===== src/rtl/cnt_seq_ctrl.sv =====
// cnt_seq_ctrl: prescaled run/pause/done sequencer driving a 4-bit counter's clear and increment-enable
module cnt_seq_ctrl #(
  parameter int PRESCALE = 4,
  parameter int PS_W = 8
) (
  input  logic       CLK,
  input  logic       RST,
  input  logic       start,
  input  logic       pause,
  input  logic       clear,
  input  logic [3:0] target,
  output logic       inc_out,
  output logic       cnt_rst_n,
  output logic [3:0] count_mirror,
  output logic       busy,
  output logic       done,
  output logic [1:0] state
);
  localparam logic [1:0] IDLE  = 2'b00;
  localparam logic [1:0] RUN   = 2'b01;
  localparam logic [1:0] PAUSE = 2'b10;
  localparam logic [1:0] DONE  = 2'b11;
  localparam logic [PS_W-1:0] PS_MAX = PS_W'(PRESCALE - 1);
  logic [PS_W-1:0] ps;
  logic [3:0] tgt_q;
  logic go, act, tick, last;
  assign busy = (state == RUN) || (state == PAUSE);
  assign go   = !clear && start && ((state == IDLE) || (state == DONE));
  assign act  = !clear && busy && !pause;
  assign tick = act && (ps == PS_MAX);
  assign last = tick && ((count_mirror + 4'd1) == tgt_q);
  always_ff @(posedge CLK or posedge RST) begin
    if (RST) begin
      state        <= IDLE;
      ps           <= '0;
      tgt_q        <= '0;
      count_mirror <= '0;
      inc_out      <= 1'b0;
      done         <= 1'b0;
      cnt_rst_n    <= 1'b0;
    end else begin
      cnt_rst_n <= !(clear || go);
      inc_out   <= tick;
      done      <= go ? (target == 4'd0) : last;
      if (clear) begin
        state        <= IDLE;
        ps           <= '0;
        count_mirror <= '0;
      end else if (go) begin
        tgt_q        <= target;
        count_mirror <= '0;
        ps           <= '0;
        state        <= (target == 4'd0) ? DONE : RUN;
      end else if (busy) begin
        state <= pause ? PAUSE : (last ? DONE : RUN);
        if (act) begin
          ps <= tick ? '0 : ps + PS_W'(1);
          if (tick) count_mirror <= count_mirror + 4'd1;
        end
      end
    end
  end
endmodule


===== config.mk =====
export PLATFORM = asap7
export DESIGN_NAME = cnt_seq_ctrl
export DESIGN_NICKNAME = d
export VERILOG_FILES = /design/src/rtl/cnt_seq_ctrl.sv
export SDC_FILE = /design/constraint.sdc
export NUM_CORES = 1
export LEC_CHECK = 0
export BUFFER_PORTS_ARGS = -buffer_cell BUFx2_ASAP7_75t_R
export CORE_ASPECT_RATIO = 0.5
export CORE_MARGIN = 1.5
export CORE_UTILIZATION = 52
export CORNER = WC
export DETAILED_ROUTE_END_ITERATION = 7
export GPL_TIMING_DRIVEN = 0
export PLACE_DENSITY = 0.85
export SETUP_SLACK_MARGIN = 40.0
export SLEW_MARGIN = 20
export SYNTH_ARGS = -nofsm -noshare
export SYNTH_HDL_FRONTEND = slang
export SYNTH_SLANG_ARGS = --single-unit

===== constraint.sdc =====
# times in ps, capacitances in fF
create_clock -name CLK -period 570 [get_ports CLK]
set_input_delay 57 -clock CLK [delete_from_list [all_inputs] [get_ports CLK]]
set_output_delay 57 -clock CLK [all_outputs]
set_load 10 [all_outputs]

==> results of run 1 <==
[cells in the mapped netlist]
master and count:
TIEHIx1 1, INVx1 18, NOR2x2 1, AND3x1 6, OA21x2 8, AND2x2 7
AO221x1 1, AO21x1 9, BUFx6f 4, OAI21x1 3, AND4x1 1, XNOR2x1 2
NOR2x1 4, XOR2x2 5, INVx4 1, OR4x2 1, OR2x2 3, OR3x1 5
AO32x1 1, OR5x1 2, DFFASRHQNx1 21, NAND2x1 6, AO22x1 1, OR4x1 3
OA211x2 4, XNOR2x2 2
[per-layer routing]
| layer | track usage (%) | share of wire, % |
|---|---|---|
| M7 | 0 | 0 |
| M6 | 0 | 0 |
| M5 | 0.974 | 3.5 |
| M4 | 2.60 | 8.0 |
| M3 | 9.90 | 49 |
| M2 | 9.81 | 40 |
[state kept, by name, summed over array words and instances, names as in the netlist]
signal / flops
done: 1
state: 2
count_mirror: 4
cnt_rst_n: 1
ps: 8
tgt_q: 4
inc_out: 1
[power by group through the flow]
| stage | Combinational, mW | Sequential [mW] | Clock [mW] |
|---|---|---|---|
| floorplan | 0.0166 | 0.0277 | 0 |
| global placement | 0.0192 | 0.0280 | 0 |
| detailed placement | 0.0194 | 0.0280 | 0 |
| CTS | 0.0195 | 0.0273 | 0.0159 |
| global route | 0.0204 | 0.0276 | 0.0168 |
| finish | 0.0195 | 0.0273 | 0.0154 |
[worst max-delay path, stage by stage, from the launching register on]
cell and delay, ps:
DFFASRHQNx1 131, XNOR2x1 60, OR4x2 85, NOR2x2 32, OA211x2 48, OA211x2 42
BUFx6f 24
[final timing paths]
path	startpoint	endpoint	cells past startpoint
hold reg to reg	tgt_q[3]	tgt_q[3]	2
max in group asynchronous	RST	ps[6]	2
hold / removal	clear	state[0]	3
min in group asynchronous	RST	tgt_q[3]	2
setup reg to reg	state[0]	state[1]	6
setup / recovery	state[0]	state[1]	6
[through the flow]
step           instance area [µm²]  instances  utilization [%]  setup WS (ps)  hold WS (ps)
2_1_floorplan                 18.2        140                -            118          64.8
3_3_place_gp                  20.4        186             66.1            134          97.2
3_5_place_dp                  20.4        186             66.1            136          98.6
4_1_cts                       20.7        190             67.1            122          10.4
5_1_grt                       20.7        190             67.1            112          8.88
6_report                      20.7        190             67.1            122          11.2
[final cells by class]
cell class	instances	area, µm²	area share, %
plain buffers	4	0.583	2.82
clock buffers	4	0.292	1.41
inverters	19	0.889	4.30
multi-input cells	75	7.90	38.2
flip-flops and latches	21	7.96	38.5
well taps	28	0.816	3.95
tie cells	21	0.919	4.44
repair buffers	18	1.31	6.35
[cells by family (layout without fill, tap and decap cells)]
family,Yosys count,after routing,synth area share (%)
flops,21,21,45.8
buf+inv,23,45,8.40
simple gates,39,39,20.8
xor+xnor,9,9,8.48
compound gates,27,27,16.2
other cells,1,21,0.252
==> results.cfg, run 1 <==
[outcome]
outcome = finished, final reports clean

[global_route]
grt_pass1_vias = 1122
grt_pass1_wl_um = 489
grt_overflow_total = 0
grt.total_usage_pct = 4.79
grt_max_degree = 22

[sta]
finalCritPeriodShare_pct = 78.6
setup_viol = 0
period_minus_slack_ps = 448
hold_violations = 0
rsz0062_at_grt = no
slew_viol_final = 0
tightest_slew_ps = 145
tns_ps = 0
relSlewSlack_pct = 54.8
max_freq_ghz = 2.23
fin_worst_skew_ps = 6.78

[routing]
wire_per_inst_um = 1.51
dr.pass1.iters = 3
via_count = 1177
m4_length_um = 23
wl_m2_um = 113
wirelength_um = 286
vias_per_cell = 6.19
first_iter_violations = 19
wl_m3_um = 139
postRouteAntennaNets = 0
drc = 0

[logic_synthesis]
syn-cell-area_um2 = 17.4
synth.area.top_cells = DFFASRHQNx1, OA21x2, XOR2x2, AO21x1, INVx1
synth_top_area_cell = DFFASRHQNx1
synth_cell_types = 26
synth_top_area_share_pct = 45.8
syn-instance-count = 120
synth.avg_cell_area_um2 = 0.145
ys_seq_area_share_pct = 45.8
synth_warnings = 1
synth-seq-cells = 21

[critical_path]
ff2ff_setup_slack_ps = 122
crit_fanout = 8
worstPathRequired_ps = 614
start_kind = flop
crit_path_end_kind = flop
crit_arrival_ps = 492
crit_type = reg -> reg

[power_and_ir_drop]
clkPwrFrac_pct = 24.8
power.density_mw_per_mm2 = 3010
p_leak_nw = 220
pwr-share-seq_pct = 43.9
p_sw_share_pct = 36.2
max-vdd-ir-drop_v = 0.000852
report.power.total_mw = 0.0622
p_int_mw = 0.0395
combPwrFrac_pct = 31.3
power_switching_mw = 0.0225

[clock_network]
cts-root-buf = BUFx2
clkLatencyLatePin_ps = 69
cts-resized-gates = 0
hold_buffers = 0
cts_inserted_buffers = 3
clk_path_buf_depth = 2
cts_sinks = 21
cts_tree = done
htree_levels = 1
postCtsSetupBuffers = 0
cts.reportedPaths.clkPinSlew_ps = 54

[layout]
n_fill_cell = 166
layout_commonest_cell = BUFx2
syn_to_final_growth_pct = 19.1
fin_nets = 172
most-common-layout-cells = BUFx2, DFFASRHQNx1, TIEHIx1
antenna_cells = 0
layout-drive-gt1-share_pct = 36.4

[floorplan]
die_w_um = 11.2
rows = 14
coreArea_um2 = 30.8
fp.dieH_um = 7.09
io_pins = 19
start_util_pct = 56.3
fp.dieArea_um2 = 79.2

[flow_run]
maxCapViolCount = 0

[min_path]
min_path_type = in -> reg

[place]
gp_congestion = 0.516
io_buffers = 18
dpl.hpwl_um = 222
Power figures use the tool's default switching activity.
==> run 2, diff against run 1 <==
Settings changed: ABC_AREA from default to 1, PLACE_DENSITY 0.85 to 0.84.
Clock period 570 ps to 460 ps, I/O delays scaled along.
==> results.cfg, run 2 <==
[sta]
setup_viol = 0
max_freq_ghz = 2.45
finalCritPeriodShare_pct = 88.7
slew_viol_final = 0
tns_ps = 0
rsz0062_at_grt = no
hold_violations = 0
tightest_slew_ps = 141
relSlewSlack_pct = 56.1
fin_hold_ws_ps = 7.91
fin_worst_skew_ps = 6.88
period_minus_slack_ps = 408

[power_and_ir_drop]
power.density_mw_per_mm2 = 4490
report.power.total_mw = 0.106
max-vdd-ir-drop_v = 0.00129
p_leak_nw = 245

[logic_synthesis]
synth_top_flop_cell = DFFASRHQNx1
synth_top_area_share_pct = 42.1
syn-instance-count = 138
async_reset_ff_share_pct = 100
syn-cell-area_um2 = 18.9
synth-seq-cells = 21
synth.area.top_cells = DFFASRHQNx1, NAND2x1, OAI21x1, NOR2x1, INVx1
synth_warnings = 1
ys_seq_area_share_pct = 42.1
synth_top_area_cell = DFFASRHQNx1
synth.avg_cell_area_um2 = 0.137
synth_cell_types = 30
ys_top_cells_by_count = INVx1, DFFASRHQNx1, NAND2x1
yosysMostFrequentCell = INVx1

[routing]
wire_per_inst_um = 1.42
via_count = 1316
postRouteAntennaNets = 0
first_iter_violations = 67
wirelength_um = 319
vias_per_cell = 5.88
drc = 0
dr.pass1.iters = 2

[layout]
antenna_cells = 0
largest-register = ps
top_regs = ps x8, count_mirror x4, tgt_q x4
finalNonFillerCells = 224
layout_commonest_cell = BUFx2
syn_to_final_growth_pct = 24.5
fin_nets = 204
largest_reg_flops = 8
most-common-layout-cells = BUFx2, INVx1, DFFASRHQNx1, TIEHIx1, NOR2x1
layout-drive-gt1-share_pct = 33.5

[floorplan]
fp.dieH_um = 7.27
die_w_um = 11.5
start_util_pct = 55.1
rows = 15
io_pins = 19
fp.dieArea_um2 = 83.8
coreArea_um2 = 34.3

[clock_network]
cts_sinks = 21
cts_tree = done
htree_levels = 1
cts.reportedPaths.clkPinSlew_ps = 56
clk_path_buf_depth = 2
cts-root-buf = BUFx2
cts_inserted_buffers = 3
clkLatencyLatePin_ps = 71

[critical_path]
start_kind = flop
crit_fanout = 8
crit_end = ps[7]
crit_arrival_ps = 451
reg2reg_from = state[0]
r2r_end = ps[7]
worstPathRequired_ps = 504
crit_path_end_kind = flop
ff2ff_setup_slack_ps = 52
critPathLaunch = state[0]
worstRegToRegCells = 8
crit_type = reg -> reg

[place]
gp_congestion = 0.550
dpl.hpwl_um = 244
place_inst = 206
io_buffers = 18

[min_path]
min_path_type = in -> reg

[outcome]
outcome = finished, final reports clean

[flow_run]
maxCapViolCount = 0

[global_route]
grt_pass1_wl_um = 525
grt.total_usage_pct = 4.80
grt_overflow_total = 0
grt_pass1_vias = 1240
grt_max_degree = 22
## run 2: changes by cell type in the layout (fill, tap and decap cells not counted), sizes merged, moves of 4 or more
cell	previous run	this run
BUF	26	39
NOR2	5	16
OA21	8	3
NAND2	6	15
OA211	4	0
OAI21	3	10
INV	19	28
## run 2: layout make-up
class	count	area, µm²
buffer	4	0.379
clock buffer	4	0.292
fill	167	10.8
inverter	28	1.39
multi-input combinational	85	9.33
sequential	21	7.96
tap	30	0.875
tie	21	0.919
timing repair buffer	31	2.42
## run 2: worst min path at each step
stage	from	end	cells after the start
final	start	cnt_rst_n	3
after global routing	start	cnt_rst_n	3
after CTS	clear	state[0]	3
after detailed placement	target[3]	tgt_q[3]	2
after global placement	target[0]	tgt_q[0]	2
after floorplan	clear	state[0]	2
## run 2: critical path, cell delays in order, from the launching register on
cell and delay [ps]:
DFFASRHQNx1 108, XOR2x2 58, BUFx6f 32, NAND3x1 27
NOR2x2 41, NOR2x2 39, BUFx3 37, OAI21x1 16
OAI21x1 20
## run 2: cell families after synthesis
kind of cell	after synthesis	synth area share, %
other cells	1	0.231
flops	21	42.1
xor+xnor	7	5.93
simple gates	50	26.7
buf+inv	32	9.17
compound gates	27	15.9
## run 2: through the flow
step                instance area, µm²  setup WS [ps]  util (%)
floorplan                         19.8           9.37         -
global placement                  22.0           40.4      64.1
detailed placement                22.0           35.3      64.1
CTS                               22.9           40.4      66.7
global route                      23.6           38.5      68.6
finish                            23.6           52.0      68.6
## run 2: where the power goes
group	switching, mW	leakage (nW)	internal [mW]
registers	0.00469	41.4	0.0346
clock network	0.0127	3.77	0.00690
logic	0.0268	199	0.0199
total	0.0442	245	0.0615
## run 2: layer usage
metal  global-route usage (%)  vias up  wire, µm
M1                          -      520         -
M2                       9.22      724       114
M3                       10.8       53       171
M4                       1.65       19        17
M5                       1.63        0        15
M6                          0        0         0
M7                          0        -         0
## run 2: what timing repair did
| action | CTS | global route |
|---|---|---|
| pin swaps | 2 | 4 |
| resized for setup | 0 | 1 |
| setup buffers | 2 | 6 |
| hold buffers | 5 | 0 |
| setup endpoints to repair | 5 | 5 |
| gates cloned | 0 | 1 |
| endpoints found under the hold margin | 25 | 0 |
==> run 3, diff against run 2 <==
Settings changed: BUFFER_PORTS_ARGS -buffer_cell BUFx2_ASAP7_75t_R to -buffer_cell BUFx4_ASAP7_75t_R, PLACE_DENSITY 0.84 to 0.87.
Clock period 460 ps to 340 ps, I/O delays scaled along.
==> results.cfg, run 3 (same netlist as run 2, synthesis figures left out) <==
[layout]
layout-drive-gt1-share_pct = 40.8
stdcell_area_um2 = 25.7
fin_nets = 211
largest-register = ps
syn_to_final_growth_pct = 35.6
antenna_cells = 0
most-common-layout-cells = DFFASRHQNx1, TIEHIx1, INVx1
largest_reg_flops = 8
top_regs = ps x8, count_mirror x4, tgt_q x4

[sta]
setup_viol = 20
rsz0062_at_grt = yes
hold_violations = 0
relSlewSlack_pct = 55.7
fin_hold_ws_ps = 4.66
tns_ps = -1026
max_freq_ghz = 2.43
period_minus_slack_ps = 411
tightest_slew_ps = 142
layout_setup_ws_ps = -71.2
finalCritPeriodShare_pct = 121
slew_viol_final = 0
fin_worst_skew_ps = 6.01

[routing]
via_count = 1409
postRouteAntennaNets = 0
wl_m3_um = 222
wl_m2_um = 124
wire_per_inst_um = 1.73
drc = 0
m4_length_um = 39
wirelength_um = 399
vias_per_cell = 6.10
dr.pass1.iters = 4
first_iter_violations = 29

[global_route]
grt_overflow_total = 0
grt_pass1_wl_um = 626
grt_pass1_vias = 1358
grt_max_degree = 22
grt.total_usage_pct = 5.75

[critical_path]
worstPathRequired_ps = 386
ff2ff_setup_slack_ps = -71
worstRegToRegCells = 9
crit_type = reg -> reg
start_kind = flop
crit_path_end_kind = flop
crit_fanout = 5
crit_arrival_ps = 457
reg2reg_from = state[0]
r2r_end = ps[3]

[floorplan]
fp.dieH_um = 7.27
coreArea_um2 = 34.3
die_w_um = 11.5
start_util_pct = 55.1
io_pins = 19
rows = 15
fp.dieArea_um2 = 83.8

[outcome]
violations = setup timing
outcome = complete, but fails checks

[clock_network]
cts_inserted_buffers = 3
clk_path_buf_depth = 2
htree_levels = 1
cts_sinks = 21
clkLatencyLatePin_ps = 70
cts_tree = done
cts-root-buf = BUFx2
cts.reportedPaths.clkPinSlew_ps = 55

[place]
gp_congestion = 0.538
place_ws_ps = -82.7
dpl.hpwl_um = 237
placed_area_um2 = 22.6
io_buffers = 18

[min_path]
holdPathStages = 3
whs_endpoint = state[0]
min_path_type = in -> reg
min-delay-start = clear

[flow_run]
maxCapViolCount = 0

[power_and_ir_drop]
p_leak_nw = 325
power.density_mw_per_mm2 = 5990
report.power.total_mw = 0.154
max-vdd-ir-drop_v = 0.00228
run 3: layout make-up:
type	instances	area, µm²
clock buffers	4	0.292
flip-flops and latches	21	7.96
multi-input cells	85	9.54
fillers	123	8.68
tie cells	21	0.919
repair buffers	38	3.99
plain buffers	4	0.525
well taps	30	0.875
inverters	28	1.56
run 3: how the worst max path moves through the flow:
stage,from,slack (ps),depth (start not counted),to
after floorplan,state[1],-110,9,ps[3]
after global placement,state[1],-79,9,ps[3]
after detailed placement,state[1],-83,9,ps[2]
after CTS,state[0],-57,9,ps[3]
after global routing,state[0],-80,9,ps[3]
final,state[0],-71,9,ps[3]
run 3: metal layers:
metal,track usage (%),vias to the layer above,part of all wire (%)
M2,10.9,767,31
M1,-,534,-
M5,1.37,0,3.0
M6,0,0,0
M4,1.65,21,9.8
M3,13.8,87,56
M7,0,-,0
run 3: worst max-delay path, stage by stage, from the launching register on:
cell,delay (ps)
DFFASRHQNx1,112
XOR2x2,72
INVx3,18
NAND2x2,21
AND3x1,44
BUFx6f,31
INVx5,12
AND2x4,29
NOR2x1,15
OA21x2,31
run 3: what timing repair did:
action                                 4_1_cts  5_1_grt
setup endpoints to repair                   24       26
cloned                                       1        0
pin swaps                                    5        3
resized for setup                           26       14
endpoints found under the hold margin        4        9
setup buffers                               13        2
hold buffers                                 4        1
run 3: per-stage QoR:
step / util [%] / std cells
finish: 74.7 / 231
global route: 74.7 / 231
CTS: 72.6 / 228
detailed placement: 65.7 / 206
global placement: 65.6 / 206
floorplan: - / 158
run 3: power by group:
group / switching (mW) / leakage [nW] / total, mW / internal (mW)
clock: 0.0175 / 3.77 / 0.0269 / 0.00934
combinational: 0.0401 / 280 / 0.0736 / 0.0332
sequential: 0.00631 / 41.4 / 0.0532 / 0.0468
